===== src/rtl/inst_fetch_pkg.sv =====
// Shared definitions for the instruction-fetch stage: bus widths, enable
// encodings, stall-vector bit positions and the decision enums used by
// the PC register and the IF/ID register.
package inst_fetch_pkg;

  // Bus widths shared with the rest of the core
  localparam int unsigned INST_ADDR_W = 32;
  localparam int unsigned INST_W      = 32;

  // Level encodings
  localparam logic RST_ENABLE   = 1'b1;
  localparam logic CHIP_ENABLE  = 1'b1;
  localparam logic CHIP_DISABLE = 1'b0;

  // Constant words
  localparam logic [INST_W-1:0] ZERO_WORD = 32'h0000_0000;
  localparam logic [INST_W-1:0] NOP_INST  = 32'h0000_0000;

  // Bit positions inside the pipeline stall vector
  localparam int unsigned STALL_PC_BIT = 0;
  localparam int unsigned STALL_IF_BIT = 1;
  localparam int unsigned STALL_ID_BIT = 2;
  localparam int unsigned STALL_W      = 3;

  // Where the next PC comes from, in priority order
  typedef enum logic [2:0] {
    PC_SRC_RESET,
    PC_SRC_FLUSH,
    PC_SRC_HOLD,
    PC_SRC_BRANCH,
    PC_SRC_SEQ
  } pc_src_e;

  // What the IF/ID register does on the coming edge
  typedef enum logic [1:0] {
    IFID_BUBBLE,
    IFID_CAPTURE,
    IFID_HOLD
  } ifid_op_e;

  // Instruction fetches must be word aligned
  function automatic logic is_aligned(input logic [1:0] lsb);
    return (lsb == 2'b00);
  endfunction

endpackage


===== src/rtl/inst_fetch_if_id.sv =====
// IF/ID pipeline register and accepted-instruction counter. Bubbles on
// flush or when IF stalls while ID moves on, captures otherwise unless
// both stages are held.
module inst_fetch_if_id
  import inst_fetch_pkg::*;
#(
  parameter int unsigned ADDR_W = INST_ADDR_W,
  parameter int unsigned DATA_W = INST_W
) (
  input  logic              clk,
  input  logic              rst,
  input  logic              stall_if,
  input  logic              stall_id,
  input  logic              flush,
  input  logic              ce_q,
  input  logic [ADDR_W-1:0] pc,
  input  logic              rom_ce,
  input  logic [DATA_W-1:0] rom_data,
  output logic [ADDR_W-1:0] id_pc,
  output logic [DATA_W-1:0] id_inst,
  output logic              id_valid,
  output logic              id_adel,
  output logic [31:0]       fetch_count
);

  ifid_op_e ifid_op;

  // Decide bubble / capture / hold for the coming edge
  always_comb begin
    ifid_op = IFID_HOLD;
    if (flush) begin
      ifid_op = IFID_BUBBLE;
    end else if (stall_if && !stall_id) begin
      // ID advances while IF cannot supply a new word: insert a bubble
      ifid_op = IFID_BUBBLE;
    end else if (!stall_if) begin
      ifid_op = IFID_CAPTURE;
    end
  end

  // Pipeline register and counter update
  always_ff @(posedge clk) begin
    if (rst == RST_ENABLE) begin
      id_pc       <= '0;
      id_inst     <= DATA_W'(ZERO_WORD);
      id_valid    <= 1'b0;
      id_adel     <= 1'b0;
      fetch_count <= '0;
    end else begin
      unique case (ifid_op)
        IFID_BUBBLE: begin
          id_pc    <= '0;
          id_inst  <= DATA_W'(NOP_INST);
          id_valid <= 1'b0;
          id_adel  <= 1'b0;
        end
        IFID_CAPTURE: begin
          id_pc    <= pc;
          // A misaligned PC never enables the ROM; pass a NOP instead
          id_inst  <= rom_ce ? rom_data : DATA_W'(NOP_INST);
          id_valid <= ce_q;
          id_adel  <= ce_q && !is_aligned(pc[1:0]);
          if (ce_q) begin
            fetch_count <= fetch_count + 32'd1;
          end
        end
        default: begin
          // hold: all IF/ID state keeps its value
        end
      endcase
    end
  end

endmodule


===== src/rtl/inst_fetch_pc_reg.sv =====
// Program counter and chip-enable register. Chooses the next PC from
// reset, exception flush, stall, taken branch or sequential increment.
module inst_fetch_pc_reg
  import inst_fetch_pkg::*;
#(
  parameter int unsigned       ADDR_W   = INST_ADDR_W,
  parameter logic [ADDR_W-1:0] RESET_PC = '0
) (
  input  logic              clk,
  input  logic              rst,
  input  logic              stall_pc,
  input  logic              flush,
  input  logic [ADDR_W-1:0] new_pc,
  input  logic              branch_flag_i,
  input  logic [ADDR_W-1:0] branch_target_address_i,
  output logic              ce_q,
  output logic [ADDR_W-1:0] pc
);

  pc_src_e           pc_src;
  logic [ADDR_W-1:0] pc_next;

  // Select the next-PC source; earlier branches win
  always_comb begin
    // NOTE: every combinational output gets a default first, so no path
    // through the block leaves it unassigned and no latch is inferred.
    pc_src = PC_SRC_SEQ;
    if (ce_q == CHIP_DISABLE) begin
      pc_src = PC_SRC_RESET;
    end else if (flush) begin
      pc_src = PC_SRC_FLUSH;
    end else if (stall_pc) begin
      // A branch seen during a stall is dropped; ID keeps asserting it
      // until the stall releases.
      pc_src = PC_SRC_HOLD;
    end else if (branch_flag_i) begin
      pc_src = PC_SRC_BRANCH;
    end
  end

  // Form the next PC value for the chosen source
  always_comb begin
    pc_next = pc + ADDR_W'(4);
    unique case (pc_src)
      PC_SRC_RESET:  pc_next = RESET_PC;
      PC_SRC_FLUSH:  pc_next = new_pc;
      PC_SRC_HOLD:   pc_next = pc;
      PC_SRC_BRANCH: pc_next = branch_target_address_i;
      PC_SRC_SEQ:    pc_next = pc + ADDR_W'(4);
      default:       pc_next = pc + ADDR_W'(4);
    endcase
  end

  // PC and chip-enable state; ce rises on the first edge out of reset
  always_ff @(posedge clk) begin
    // NOTE: state is updated with non-blocking assignments so every
    // register samples pre-edge values regardless of statement order.
    if (rst == RST_ENABLE) begin
      ce_q <= CHIP_DISABLE;
      pc   <= RESET_PC;
    end else begin
      ce_q <= CHIP_ENABLE;
      pc   <= pc_next;
    end
  end

endmodule


===== src/rtl/inst_fetch.sv =====
// Instruction-fetch stage top: PC register plus IF/ID register, with the
// ROM chip enable and byte address derived from the current PC.
module inst_fetch
  import inst_fetch_pkg::*;
#(
  parameter int unsigned       ADDR_W   = INST_ADDR_W,
  parameter int unsigned       DATA_W   = INST_W,
  parameter logic [ADDR_W-1:0] RESET_PC = '0
) (
  input  logic              clk,
  input  logic              rst,
  input  logic              stall_pc,
  input  logic              stall_if,
  input  logic              stall_id,
  input  logic              flush,
  input  logic [ADDR_W-1:0] new_pc,
  input  logic              branch_flag_i,
  input  logic [ADDR_W-1:0] branch_target_address_i,
  output logic              rom_ce_o,
  output logic [ADDR_W-1:0] rom_addr_o,
  input  logic [DATA_W-1:0] rom_data_i,
  output logic [ADDR_W-1:0] id_pc_o,
  output logic [DATA_W-1:0] id_inst_o,
  output logic              id_valid_o,
  output logic              id_adel_o,
  output logic [31:0]       fetch_count_o
);

  logic [STALL_W-1:0] stall;
  logic               ce_q;
  logic [ADDR_W-1:0]  pc;

  // Gather the individual stall bits into the core's stall-vector layout
  always_comb begin
    stall               = '0;
    stall[STALL_PC_BIT] = stall_pc;
    stall[STALL_IF_BIT] = stall_if;
    stall[STALL_ID_BIT] = stall_id;
  end

  inst_fetch_pc_reg #(
    .ADDR_W   (ADDR_W),
    .RESET_PC (RESET_PC)
  ) u_pc_reg (
    .clk                     (clk),
    .rst                     (rst),
    .stall_pc                (stall[STALL_PC_BIT]),
    .flush                   (flush),
    .new_pc                  (new_pc),
    .branch_flag_i           (branch_flag_i),
    .branch_target_address_i (branch_target_address_i),
    .ce_q                    (ce_q),
    .pc                      (pc)
  );

  // ROM is addressed by the PC and only enabled for aligned fetches
  always_comb begin
    rom_addr_o = pc;
    rom_ce_o   = ce_q && is_aligned(pc[1:0]);
  end

  inst_fetch_if_id #(
    .ADDR_W (ADDR_W),
    .DATA_W (DATA_W)
  ) u_if_id (
    .clk         (clk),
    .rst         (rst),
    .stall_if    (stall[STALL_IF_BIT]),
    .stall_id    (stall[STALL_ID_BIT]),
    .flush       (flush),
    .ce_q        (ce_q),
    .pc          (pc),
    .rom_ce      (rom_ce_o),
    .rom_data    (rom_data_i),
    .id_pc       (id_pc_o),
    .id_inst     (id_inst_o),
    .id_valid    (id_valid_o),
    .id_adel     (id_adel_o),
    .fetch_count (fetch_count_o)
  );

endmodule


===== config.mk =====
export PLATFORM = ihp-sg13g2
export DESIGN_NAME = inst_fetch
export DESIGN_NICKNAME = d
export VERILOG_FILES = /design/src/rtl/inst_fetch_pkg.sv /design/src/rtl/inst_fetch_if_id.sv /design/src/rtl/inst_fetch_pc_reg.sv /design/src/rtl/inst_fetch.sv
export SDC_FILE = /design/constraint.sdc
export NUM_CORES = 1
export LEC_CHECK = 0
export ABC_CLOCK_PERIOD_IN_PS = 1600
export BUFFER_PORTS_ARGS = -buffer_cell sg13g2_buf_4
export CAP_MARGIN = 20
export CORE_UTILIZATION = 52
export CTS_CLUSTER_SIZE = 5
export DETAILED_ROUTE_END_ITERATION = 12
export PLACE_DENSITY_LB_ADDON = 0.2
export SETUP_SLACK_MARGIN = 0.15
export SLEW_MARGIN = 20
export SYNTH_ARGS = -nofsm -noshare
export SYNTH_HDL_FRONTEND = slang
export SYNTH_SLANG_ARGS = --single-unit

===== constraint.sdc =====
create_clock -name clk -period 1.6 [get_ports clk]
set_clock_uncertainty 0.1 [all_clocks]
set_input_delay 0.08 -clock clk [delete_from_list [all_inputs] [get_ports clk]]
set_output_delay 0.08 -clock clk [all_outputs]
set_load 0.01 [all_outputs]

==> metrics.txt, run 1 <==
# TYPE chip_impl_metric gauge
chip_impl_metric{name="antenna_violations_before_repair",unit=""} 0
chip_impl_metric{name="slew_violations",unit=""} 0
chip_impl_metric{name="normalized_max_slew_margin",unit=""} 0.8599
chip_impl_metric{name="postSynthAreaPerCell",unit="um^2"} 16.92
chip_impl_info{name="timing.setup.critical_path_class",value="register to register"} 1
chip_impl_metric{name="routed_wl",unit="mm"} 52.23
chip_impl_metric{name="arrival",unit="ns"} 1.81
chip_impl_metric{name="placed_area",unit="um^2"} 16690
chip_impl_info{name="tritoncts_clock_tree",value="done"} 1
chip_impl_metric{name="worstRegToRegCells",unit=""} 9
chip_impl_metric{name="grt_first_pass_wirelength",unit="mm"} 64.44
chip_impl_metric{name="layout.nets",unit=""} 1434
chip_impl_metric{name="vias_in_the_first_global_route",unit=""} 8022
chip_impl_metric{name="drtPass1Iterations",unit=""} 5
chip_impl_info{name="rsz0062_at_grt",value="true"} 1
chip_impl_metric{name="antenna_left",unit=""} 0
chip_impl_metric{name="pre_cts_slack",unit="ns"} 0.03808
chip_impl_metric{name="hold_ws",unit="ns"} 0.01420
chip_impl_metric{name="number_of_h_tree_levels",unit=""} 5
chip_impl_metric{name="syn_inst",unit=""} 712
chip_impl_metric{name="max-clock-path-buffers",unit=""} 3
chip_impl_metric{name="post_synthesis_sequential_area_ratio",unit=""} 0.5327
chip_impl_metric{name="overall_routing_resource_usage",unit=""} 0.1633
chip_impl_metric{name="grt_max_degree",unit=""} 17
chip_impl_metric{name="vdd_drop_max",unit="mV"} 14.51
chip_impl_metric{name="place.detailed.instances",unit=""} 1117
chip_impl_metric{name="fraction_of_the_cycle_the_final_worst_path_needs",unit=""} 1.038
chip_impl_metric{name="tns",unit="ns"} -0.1815
chip_impl_metric{name="post_synth_instance_area",unit="um^2"} 12050
chip_impl_metric{name="post_route_cell_area",unit="um^2"} 20610
chip_impl_metric{name="dr.first_iter.drc_count",unit=""} 1364
chip_impl_metric{name="yosys_warnings",unit=""} 1
chip_impl_metric{name="area_growth",unit="%"} 71.06
chip_impl_metric{name="drc_errors",unit=""} 0
chip_impl_metric{name="gp_congestion",unit=""} 0.5641
chip_impl_info{name="cp_slowest_cell",value="sg13g2_dfrbpq_2"} 1
chip_impl_metric{name="report.final.setup_viol",unit=""} 4
chip_impl_metric{name="layout.core_utilization",unit=""} 0.9218
chip_impl_metric{name="cellLeakagePower",unit="nW"} 362.0
chip_impl_metric{name="hold-path-cell-count",unit=""} 5
chip_impl_info{name="cp_top_family",value="simple AND/OR/NAND/NOR gates"} 1
chip_impl_metric{name="floorplan.initialDensity",unit=""} 0.5389
chip_impl_metric{name="row_count",unit=""} 39
chip_impl_info{name="cp_cell_sequence",value="nand4_1 > buf_2 > nor4_2 > buf_2 > buf_8 > buf_1 > nand3_1 > mux2_1 > o21ai_1"} 1
chip_impl_metric{name="period_minus_slack",unit="ns"} 1.660
chip_impl_metric{name="clk_latency",unit="ns"} 0.37
chip_impl_metric{name="via_count",unit=""} 9494
chip_impl_metric{name="io_pins",unit=""} 234
chip_impl_metric{name="yosys.cell_types.count",unit=""} 32
chip_impl_info{name="violations",value="fanout limit, setup timing"} 1
chip_impl_metric{name="drt-wirelength-per-cell",unit="um"} 39.21
chip_impl_metric{name="critical_path.max_stage_delay",unit="ns"} 0.24
chip_impl_metric{name="final_layout_size_suffix_gt1_frac",unit=""} 0.2868
chip_impl_metric{name="top_fanout_value_on_the_critical_path",unit=""} 8
chip_impl_metric{name="dieHeight",unit="um"} 187.2
chip_impl_metric{name="timing.max_cap.violations",unit=""} 0
chip_impl_info{name="cts_root_buffer",value="sg13g2_buf_8"} 1
chip_impl_info{name="worstSetupStartpointType",value="register"} 1
chip_impl_metric{name="clock-sinks",unit=""} 131
chip_impl_metric{name="max_clock_freq",unit="MHz"} 602.3
chip_impl_metric{name="timing.critical_path.required",unit="ns"} 1.75
chip_impl_metric{name="total_of_flip_flops_plus_latches_after_synthesis",unit=""} 131
chip_impl_metric{name="powerDensity",unit="nW/um^2"} 473.7
chip_impl_metric{name="timing.critical_path.buf_inv",unit=""} 4
chip_impl_metric{name="worst_slack",unit="ns"} -0.06039
chip_impl_metric{name="report.final.hold_viol_count",unit=""} 0
chip_impl_metric{name="crit_cells",unit=""} 9
chip_impl_metric{name="fanout_violations",unit=""} 1
chip_impl_metric{name="post_layout_nonfiller_instances",unit=""} 1332
chip_impl_info{name="outcome",value="finished with violations"} 1
chip_impl_metric{name="die_width",unit="um"} 187.2
chip_impl_metric{name="global_route.overflow_total",unit=""} 0
chip_impl_metric{name="design_power_total",unit="mW"} 9.764
chip_impl_info{name="timing.hold.worst.class",value="input pin to register"} 1
chip_impl_info{name="crit_top_cell",value="sg13g2_buf_2"} 1
chip_impl_metric{name="diodes",unit=""} 0
chip_impl_info{name="critical_path_end_type",value="register"} 1
chip_impl_metric{name="tightestPinTransition",unit="ns"} 0.3512
chip_impl_metric{name="route.detailed.vias_per_inst",unit=""} 7.128
chip_impl_metric{name="dieArea",unit="um^2"} 35050
chip_impl_metric{name="dp.final_hpwl",unit="mm"} 25.71
chip_impl_metric{name="cts_buffers",unit=""} 49
chip_impl_metric{name="nWellTaps",unit=""} 0
chip_impl_metric{name="clk_pin_slew_worst_paths",unit="ns"} 0.03
chip_impl_metric{name="numPortBuffers",unit=""} 233
chip_impl_metric{name="core_region_area",unit="um^2"} 22360
## cells in the final DEF (no fill, tap or decap), types with 4 or more instances in the layout
| cell type | synthesis | layout |
|---|---|---|
| sg13g2_buf_1 | 51 | 126 |
| sg13g2_and4_1 | 10 | 10 |
| sg13g2_o21ai_1 | 38 | 38 |
| sg13g2_nand4_1 | 24 | 24 |
| sg13g2_a21oi_1 | 24 | 21 |
| sg13g2_nand2b_1 | 8 | 6 |
| sg13g2_nor4_1 | 9 | 5 |
| sg13g2_nor3_2 | 2 | 6 |
| sg13g2_buf_4 | 1 | 240 |
| sg13g2_a221oi_1 | 26 | 26 |
| sg13g2_nor2_1 | 110 | 103 |
| sg13g2_or4_1 | 4 | 4 |
| sg13g2_xor2_1 | 20 | 20 |
| sg13g2_nand3b_1 | 4 | 4 |
| sg13g2_a21o_1 | 13 | 13 |
| sg13g2_or3_1 | 5 | 5 |
| sg13g2_dfrbpq_2 | 0 | 21 |
| sg13g2_and3_1 | 6 | 6 |
| sg13g2_tiehi | 1 | 131 |
| sg13g2_nand3_1 | 27 | 27 |
| sg13g2_dlygate4sd3_1 | 0 | 96 |
| sg13g2_nor3_1 | 15 | 11 |
| sg13g2_xnor2_1 | 8 | 8 |
| sg13g2_dfrbpq_1 | 131 | 110 |
| sg13g2_buf_8 | 1 | 40 |
| sg13g2_buf_2 | 13 | 35 |
| sg13g2_mux2_1 | 5 | 5 |
| sg13g2_nor2_2 | 0 | 7 |
| sg13g2_and2_1 | 13 | 10 |
| sg13g2_nor4_2 | 3 | 7 |
| sg13g2_buf_16 | 0 | 16 |
| sg13g2_nor2b_1 | 8 | 7 |
| sg13g2_nand2_1 | 30 | 29 |
| sg13g2_a22oi_1 | 77 | 77 |
| sg13g2_inv_1 | 22 | 25 |
## cell families (layout without fill, tap and decap cells)
family                 after synthesis  after routing  synth area share
flip-flops                         131            131            0.5327
XOR/XNOR                            28             28           0.03374
buffers and inverters               88            578           0.05362
other                                1            131         0.0006025
AND/OR/NAND/NOR                    281            281            0.2107
multiplexers                         5              5          0.007531
AO/OA/AOI/OAI                      178            178            0.1611
## cell usage after synthesis, drive strengths merged
master / instances / share of area
dfrbpq: 131 / 0.53
nor2: 110 / 0.066
nand2b: 8 / 0.0060
or4: 4 / 0.0048
a221oi: 26 / 0.031
nand3: 27 / 0.020
nand2: 30 / 0.018
or3: 5 / 0.0053
nor3: 17 / 0.014
a21o: 13 / 0.014
xnor2: 8 / 0.0096
nand3b: 4 / 0.0042
nand4: 24 / 0.022
a21oi: 24 / 0.018
nor2b: 8 / 0.0060
nor4: 12 / 0.014
or2: 3 / 0.0023
and2: 13 / 0.0098
and3: 6 / 0.0063
buf: 66 / 0.044
mux2: 5 / 0.0075
a22oi: 77 / 0.069
and4: 10 / 0.012
o21ai: 38 / 0.029
xor2: 20 / 0.024
tiehi: 1 / 0.00060
inv: 22 / 0.0099
## worst register-to-register path: stages, from the launching register on
cell and delay (ns):
sg13g2_dfrbpq_2 0.24, sg13g2_nand4_1 0.17, sg13g2_buf_2 0.14, sg13g2_nor4_2 0.16, sg13g2_buf_2 0.14, sg13g2_buf_8 0.09
sg13g2_buf_1 0.08, sg13g2_nand3_1 0.16, sg13g2_mux2_1 0.21, sg13g2_o21ai_1 0.06
## power breakdown
group / internal, mW / total (mW) / switching, mW
logic: 0.418 / 0.842 / 0.423
registers: 4.52 / 4.58 / 0.0564
clock network: 2.97 / 4.35 / 1.38
## final timing paths
path	from	to	slack (ns)
max	u_pc_reg.pc[10]	u_pc_reg.pc[24]	-0.06
min	flush	u_pc_reg.pc[1]	0.01
max reg2reg	u_pc_reg.pc[10]	u_pc_reg.pc[24]	-0.06
min reg2reg	u_if_id.id_pc[5]	u_if_id.id_pc[5]	0.23
## area by class of cell
cell class | instances | area (um^2)
clock buffers | 49 | 1504
clock inverters | 3 | 16.33
fillers | 494 | 1749
inverters | 22 | 119.8
multi-input cells | 492 | 5117
flip-flops and latches | 131 | 6456
tie cells | 131 | 950.7
repair buffers | 504 | 6448
## metal layers
| layer | GRT usage | vias up | wire (um) |
|---|---|---|---|
| Metal4 | 0.03277 | 46 | 10130 |
| Metal5 | 0 | - | 284 |
| Metal1 | - | 3792 | - |
| Metal2 | 0.4507 | 4475 | 24150 |
| Metal3 | 0.2032 | 1181 | 17660 |
## registers in the layout (all words and copies together) (netlist names)
signal,flops
u_if_id.id_pc,32
u_if_id.id_inst,32
u_if_id.fetch_count,32
u_pc_reg.pc,32
u_if_id.id_adel,1
u_pc_reg.ce_q,1
u_if_id.id_valid,1
## timing repair
action	CTS	global route
gates resized for setup	9	71
gates cloned	0	0
setup buffers	6	61
endpoints found under the hold margin	80	0
setup endpoints to repair	24	88
pin swaps	5	31
hold buffers	96	0
Power figures use the tool's default switching activity.
==> run 2, diff against run 1 <==
CORE_UTILIZATION = 30   (was 52)
SKIP_CTS_REPAIR_TIMING = 1   (was default)
==> run 2 against run 1 <==
Effect of this change: the flow finishes with violations (fanout limit); cell area down 2.1%; die area up 58%; final cell count down 2.7%; via count down 25%; wire length down 30%; critical path depth down 2; total power down 2.8%; global-route usage down 8.2 points; clock power down 4%; utilization down 41 points; setup slack better by 0.20 ns.
==> metrics.txt, run 2 (synthesis results as in run 1) <==
# TYPE chip_impl_metric gauge
chip_impl_info{name="final_cell_mix",value="sg13g2_buf_4, sg13g2_tiehi, sg13g2_dfrbpq_1"} 1
chip_impl_metric{name="drc_errors",unit=""} 0
chip_impl_metric{name="tns",unit="ns"} 0
chip_impl_metric{name="normalized_max_slew_margin",unit=""} 0.8896
chip_impl_metric{name="max-clock-path-buffers",unit=""} 3
chip_impl_metric{name="dp.final_hpwl",unit="mm"} 27.90
chip_impl_metric{name="post_route_cell_area",unit="um^2"} 20190
chip_impl_metric{name="slew_violations",unit=""} 0
chip_impl_metric{name="route.detailed.vias_per_inst",unit=""} 5.518
chip_impl_info{name="violations",value="fanout limit"} 1
chip_impl_metric{name="drtPass1Iterations",unit=""} 5
chip_impl_metric{name="global_route.overflow_total",unit=""} 0
chip_impl_info{name="rsz0062_at_grt",value="true"} 1
chip_impl_metric{name="worstRegToRegCells",unit=""} 7
chip_impl_metric{name="vias_in_the_first_global_route",unit=""} 6991
chip_impl_info{name="timing.hold.worst.class",value="input pin to register"} 1
chip_impl_info{name="holdPathEnd",value="u_pc_reg.pc[1]"} 1
chip_impl_metric{name="gp_congestion",unit=""} 0.5153
chip_impl_metric{name="via_count",unit=""} 7151
chip_impl_metric{name="number_of_h_tree_levels",unit=""} 5
chip_impl_info{name="worst_hold_startpoint",value="branch_target_address_i[1]"} 1
chip_impl_metric{name="dieArea",unit="um^2"} 55420
chip_impl_metric{name="worst_slack",unit="ns"} 0.1359
chip_impl_info{name="rr_endpoint",value="u_pc_reg.pc[31]"} 1
chip_impl_metric{name="layout.core_utilization",unit=""} 0.5143
chip_impl_metric{name="cellLeakagePower",unit="nW"} 1359
chip_impl_metric{name="clk_latency",unit="ns"} 0.37
chip_impl_metric{name="powerDensity",unit="nW/um^2"} 470.0
chip_impl_metric{name="timing.max_cap.violations",unit=""} 0
chip_impl_metric{name="cts_buffers",unit=""} 49
chip_impl_info{name="timing.setup.critical_path_class",value="register to register"} 1
chip_impl_metric{name="area_growth",unit="%"} 67.52
chip_impl_metric{name="floorplan.initialDensity",unit=""} 0.3070
chip_impl_metric{name="post_layout_nonfiller_instances",unit=""} 1296
chip_impl_metric{name="placed_area",unit="um^2"} 16780
chip_impl_info{name="reg2reg_from",value="u_pc_reg.pc[9]"} 1
chip_impl_metric{name="filler_cell_count",unit=""} 2228
chip_impl_metric{name="timing.critical_path.required",unit="ns"} 1.74
chip_impl_metric{name="antenna_violations_before_repair",unit=""} 0
chip_impl_metric{name="arrival",unit="ns"} 1.61
chip_impl_info{name="outcome",value="finished with violations"} 1
chip_impl_metric{name="period_minus_slack",unit="ns"} 1.464
chip_impl_metric{name="layout.nets",unit=""} 1398
chip_impl_metric{name="max_clock_freq",unit="MHz"} 683.0
chip_impl_metric{name="routed_wl",unit="mm"} 36.60
chip_impl_metric{name="die_width",unit="um"} 235.4
chip_impl_metric{name="clock-sinks",unit=""} 131
chip_impl_metric{name="numPortBuffers",unit=""} 233
chip_impl_metric{name="design_power_total",unit="mW"} 9.487
chip_impl_metric{name="nWellTaps",unit=""} 0
chip_impl_metric{name="row_count",unit=""} 52
chip_impl_info{name="tritoncts_clock_tree",value="done"} 1
chip_impl_info{name="most_frequent_standard_cell_in_the_layout_excluding_fill_and_tap_cells",value="sg13g2_buf_4"} 1
chip_impl_metric{name="top_fanout_value_on_the_critical_path",unit=""} 5
chip_impl_metric{name="place.detailed.instances",unit=""} 1125
chip_impl_metric{name="drt-wirelength-per-cell",unit="um"} 28.24
chip_impl_metric{name="clk_pin_slew_worst_paths",unit="ns"} 0.02
chip_impl_metric{name="dieHeight",unit="um"} 235.4
chip_impl_metric{name="diodes",unit=""} 0
chip_impl_metric{name="final_layout_size_suffix_gt1_frac",unit=""} 0.2685
chip_impl_metric{name="overall_routing_resource_usage",unit=""} 0.08080
chip_impl_metric{name="grt_first_pass_wirelength",unit="mm"} 50.52
chip_impl_metric{name="grt_max_degree",unit=""} 17
chip_impl_metric{name="hold-path-cell-count",unit=""} 6
chip_impl_metric{name="io_pins",unit=""} 234
chip_impl_metric{name="dr.first_iter.drc_count",unit=""} 416
chip_impl_info{name="critical_path_end_type",value="register"} 1
chip_impl_metric{name="tightestPinTransition",unit="ns"} 0.2769
chip_impl_metric{name="pre_cts_slack",unit="ns"} 0.08836
chip_impl_metric{name="vdd_drop_max",unit="mV"} 6.899
chip_impl_info{name="cts_root_buffer",value="sg13g2_buf_8"} 1
chip_impl_info{name="worstSetupStartpointType",value="register"} 1
chip_impl_metric{name="fraction_of_the_cycle_the_final_worst_path_needs",unit=""} 0.9151
chip_impl_metric{name="hold_ws",unit="ns"} 0.01121
chip_impl_metric{name="fanout_violations",unit=""} 1
chip_impl_metric{name="core_region_area",unit="um^2"} 39250
chip_impl_metric{name="report.final.hold_viol_count",unit=""} 0
chip_impl_metric{name="timing.reg2reg.setup_slack",unit="ns"} 0.14
chip_impl_metric{name="report.final.setup_viol",unit=""} 0
chip_impl_metric{name="antenna_left",unit=""} 0
run 2: worst max path at each step:
stage,startpoint,end,cells past startpoint
2_1_floorplan,u_pc_reg.pc[3],u_pc_reg.pc[31],8
3_3_place_gp,u_pc_reg.pc[11],u_pc_reg.pc[17],7
3_5_place_dp,u_pc_reg.pc[11],u_pc_reg.pc[17],7
4_1_cts,u_pc_reg.pc[11],u_pc_reg.pc[17],7
5_1_grt,u_pc_reg.pc[9],u_pc_reg.pc[31],7
6_report,u_pc_reg.pc[9],u_pc_reg.pc[31],7
run 2: report_power, final:
part           switching [mW]  internal [mW]
registers              0.0414           4.52
clock network            1.22           2.96
logic                   0.331          0.409
run 2: area by class of cell:
| type | instances | area, um^2 | share of cell area |
|---|---|---|---|
| repair buffers | 468 | 6102 | 0.3023 |
| clock buffers | 49 | 1504 | 0.07452 |
| flip-flops and latches | 131 | 6437 | 0.3189 |
| tie cells | 131 | 950.7 | 0.04710 |
| inverters | 22 | 119.8 | 0.005933 |
| multi-input cells | 492 | 5055 | 0.2504 |
| clock inverters | 3 | 16.33 | 0.0008090 |
run 2: worst max-delay path: stages, from the launching register on:
cell	delay, ns
sg13g2_dfrbpq_1	0.23
sg13g2_nand4_1	0.15
sg13g2_nor4_2	0.26
sg13g2_buf_1	0.13
sg13g2_nand4_1	0.11
sg13g2_buf_2	0.12
sg13g2_or4_1	0.20
sg13g2_nand3_1	0.04
run 2: per-layer routing:
| metal | global-route usage | vias to the layer above | wire length (um) |
|---|---|---|---|
| Metal1 | - | 3711 | - |
| Metal2 | 0.2028 | 3287 | 20070 |
| Metal3 | 0.1277 | 153 | 15520 |
| Metal4 | 0 | 0 | 1004 |
| Metal5 | 0 | - | 0 |
==> run 3, diff against run 2 <==
BUFFER_PORTS_ARGS = -buffer_cell sg13g2_buf_2   (was -buffer_cell sg13g2_buf_4)
==> run 3 against run 2 <==
Effect of this change: the run still ends with fanout limit unresolved; sequential share of layout area increased by 2.3 points; utilization decreased by 3.6 points; total power decreased by 1.0%; global-route usage decreased by 0.35 points; register-to-register slack improved by 0.07 ns; combinational power decreased by 14%; critical path depth unchanged; sequential cell count unchanged; worst hold slack got worse by 0.0064 ns; die area unchanged; clock power about the same; final cell count decreased by 1.0%; largest cell class unchanged.
==> metrics.txt, run 3 (synthesis results as in run 1) <==
# TYPE chip_impl_metric gauge
chip_impl_metric{name="dieArea",unit="um^2"} 55420
chip_impl_info{name="final_cell_mix",value="sg13g2_buf_2, sg13g2_tiehi, sg13g2_dfrbpq_1"} 1
chip_impl_info{name="rr_endpoint",value="u_if_id.fetch_count[31]"} 1
chip_impl_metric{name="drt-wirelength-per-cell",unit="um"} 27.44
chip_impl_metric{name="number_of_h_tree_levels",unit=""} 5
chip_impl_metric{name="clock-sinks",unit=""} 131
chip_impl_metric{name="antenna_left",unit=""} 0
chip_impl_metric{name="normalized_max_slew_margin",unit=""} 0.8854
chip_impl_metric{name="final_layout_size_suffix_gt1_frac",unit=""} 0.2634
chip_impl_metric{name="fraction_of_the_cycle_the_final_worst_path_needs",unit=""} 0.8699
chip_impl_metric{name="hold-path-cell-count",unit=""} 5
chip_impl_info{name="rsz0062_at_grt",value="true"} 1
chip_impl_metric{name="antenna_violations_before_repair",unit=""} 0
chip_impl_metric{name="drtPass1Iterations",unit=""} 4
chip_impl_metric{name="cts_buffers",unit=""} 49
chip_impl_metric{name="fanout_violations",unit=""} 1
chip_impl_metric{name="core_region_area",unit="um^2"} 39250
chip_impl_metric{name="gp_congestion",unit=""} 0.5173
chip_impl_metric{name="timing.critical_path.required",unit="ns"} 1.75
chip_impl_metric{name="clk_pin_slew_worst_paths",unit="ns"} 0.02
chip_impl_info{name="violations",value="fanout limit"} 1
chip_impl_metric{name="vdd_drop_max",unit="mV"} 9.466
chip_impl_metric{name="report.final.setup_viol",unit=""} 0
chip_impl_metric{name="timing.critical_path.buf_inv",unit=""} 2
chip_impl_info{name="cp_slowest_cell",value="sg13g2_dfrbpq_2"} 1
chip_impl_metric{name="critical_path.max_stage_delay",unit="ns"} 0.21
chip_impl_info{name="most_frequent_standard_cell_in_the_layout_excluding_fill_and_tap_cells",value="sg13g2_buf_2"} 1
chip_impl_metric{name="numPortBuffers",unit=""} 233
chip_impl_metric{name="overall_routing_resource_usage",unit=""} 0.07730
chip_impl_info{name="cp_cell_sequence",value="nand4_1 > nor4_2 > buf_2 > nand4_1 > buf_2 > nor3_2 > mux2_1"} 1
chip_impl_metric{name="nWellTaps",unit=""} 0
chip_impl_metric{name="dr.first_iter.drc_count",unit=""} 487
chip_impl_metric{name="tightestPinTransition",unit="ns"} 0.2873
chip_impl_metric{name="max_clock_freq",unit="MHz"} 718.4
chip_impl_info{name="timing.hold.worst.class",value="input pin to register"} 1
chip_impl_metric{name="area_growth",unit="%"} 55.96
chip_impl_info{name="critical_path_end_type",value="register"} 1
chip_impl_metric{name="diodes",unit=""} 0
chip_impl_metric{name="powerDensity",unit="nW/um^2"} 499.7
chip_impl_metric{name="route.detailed.vias_per_inst",unit=""} 5.519
chip_impl_metric{name="global_route.overflow_total",unit=""} 0
chip_impl_info{name="crit_start",value="u_if_id.fetch_count[6]"} 1
chip_impl_info{name="worst_hold_startpoint",value="new_pc[0]"} 1
chip_impl_metric{name="grt_first_pass_wirelength",unit="mm"} 48.46
chip_impl_info{name="cp_top_family",value="simple AND/OR/NAND/NOR gates"} 1
chip_impl_metric{name="period_minus_slack",unit="ns"} 1.392
chip_impl_metric{name="routedLengthmetal2",unit="mm"} 19.13
chip_impl_metric{name="vias_in_the_first_global_route",unit=""} 6812
chip_impl_metric{name="row_count",unit=""} 52
chip_impl_metric{name="placed_area",unit="um^2"} 15470
chip_impl_metric{name="worstRegToRegCells",unit=""} 7
chip_impl_metric{name="dp.final_hpwl",unit="mm"} 26.78
chip_impl_info{name="reg2reg_from",value="u_if_id.fetch_count[6]"} 1
chip_impl_metric{name="drc_errors",unit=""} 0
chip_impl_metric{name="design_power_total",unit="mW"} 9.391
chip_impl_metric{name="report.final.hold_viol_count",unit=""} 0
chip_impl_metric{name="timing.max_cap.violations",unit=""} 0
chip_impl_metric{name="arrival",unit="ns"} 1.54
chip_impl_metric{name="routed_wl",unit="mm"} 35.21
chip_impl_metric{name="post_route_cell_area",unit="um^2"} 18790
chip_impl_info{name="tritoncts_clock_tree",value="done"} 1
chip_impl_metric{name="layout.core_utilization",unit=""} 0.4788
chip_impl_metric{name="top_fanout_value_on_the_critical_path",unit=""} 5
chip_impl_metric{name="pre_cts_slack",unit="ns"} -0.02530
chip_impl_info{name="outcome",value="finished with violations"} 1
chip_impl_metric{name="io_pins",unit=""} 234
chip_impl_info{name="worstSetupStartpointType",value="register"} 1
chip_impl_metric{name="worst_slack",unit="ns"} 0.2081
chip_impl_info{name="setup.worst_path.end",value="u_if_id.fetch_count[31]"} 1
chip_impl_metric{name="slew_violations",unit=""} 0
chip_impl_metric{name="via_count",unit=""} 7081
chip_impl_metric{name="cellLeakagePower",unit="nW"} 1399
chip_impl_info{name="timing.setup.critical_path_class",value="register to register"} 1
chip_impl_info{name="cts_root_buffer",value="sg13g2_buf_8"} 1
chip_impl_metric{name="floorplan.initialDensity",unit=""} 0.3070
chip_impl_metric{name="crit_cells",unit=""} 7
chip_impl_metric{name="grt_max_degree",unit=""} 17
chip_impl_metric{name="dieHeight",unit="um"} 235.4
chip_impl_metric{name="clk_latency",unit="ns"} 0.37
chip_impl_metric{name="routed-wl-metal3",unit="mm"} 14.92
chip_impl_metric{name="layout.nets",unit=""} 1385
chip_impl_metric{name="die_width",unit="um"} 235.4
chip_impl_metric{name="max-clock-path-buffers",unit=""} 3
chip_impl_metric{name="timing.reg2reg.setup_slack",unit="ns"} 0.21
chip_impl_metric{name="metal4_length",unit="mm"} 1.157
## run 3: tightest hold or removal path: cells and delay by family
family	cells	cell delay, ns
AOI/OAI and AO/OA	2	0.21
and+or+nand+nor	2	0.09
buffers and inverters	1	0.06
## run 3: through the flow
stage | TNS, ns | hold WS (ns) | cells
CTS | -0.06745 | -0.2251 | 1170
global route | 0 | 0.01023 | 1283
finish | 0 | 0.004761 | 1283
floorplan | 0 | 0.1084 | 842
detailed placement | -0.03801 | 0.1771 | 1118
global placement | -0.003178 | 0.1742 | 1118
## run 3: how the worst min path moves through the flow
stage	slack [ns]	to
after detailed placement	0.18	u_if_id.id_inst[28]
after global routing	0.01	u_pc_reg.pc[13]
after CTS	-0.23	u_if_id.id_inst[5]
final	0.005	u_pc_reg.pc[0]
after floorplan	0.11	u_if_id.id_inst[0]
after global placement	0.17	u_if_id.id_inst[15]
## run 3: final cells by class
| class | instances | area (um^2) |
|---|---|---|
| multi-input combinational | 492 | 5022 |
| fill | 2363 | 20460 |
| timing repair buffer | 455 | 4748 |
| sequential | 131 | 6430 |
| inverter | 22 | 119.8 |
| tie | 131 | 950.7 |
| clock buffer | 49 | 1504 |
| clock inverter | 3 | 16.33 |
## run 3: metal layers
metal,vias up,global-route usage,part of all wire
Metal1,3691,-,-
Metal2,3236,0.1895,0.54
Metal3,154,0.1246,0.42
Metal4,0,0.001492,0.033
Metal5,-,0,0
## run 3: report_power, final
| part | internal (mW) | switching [mW] | total (mW) |
|---|---|---|---|
| clock network | 2.96 | 1.23 | 4.19 |
| registers | 4.52 | 0.0388 | 4.56 |
| logic | 0.324 | 0.316 | 0.640 |
| total | 7.81 | 1.58 | 9.39 |
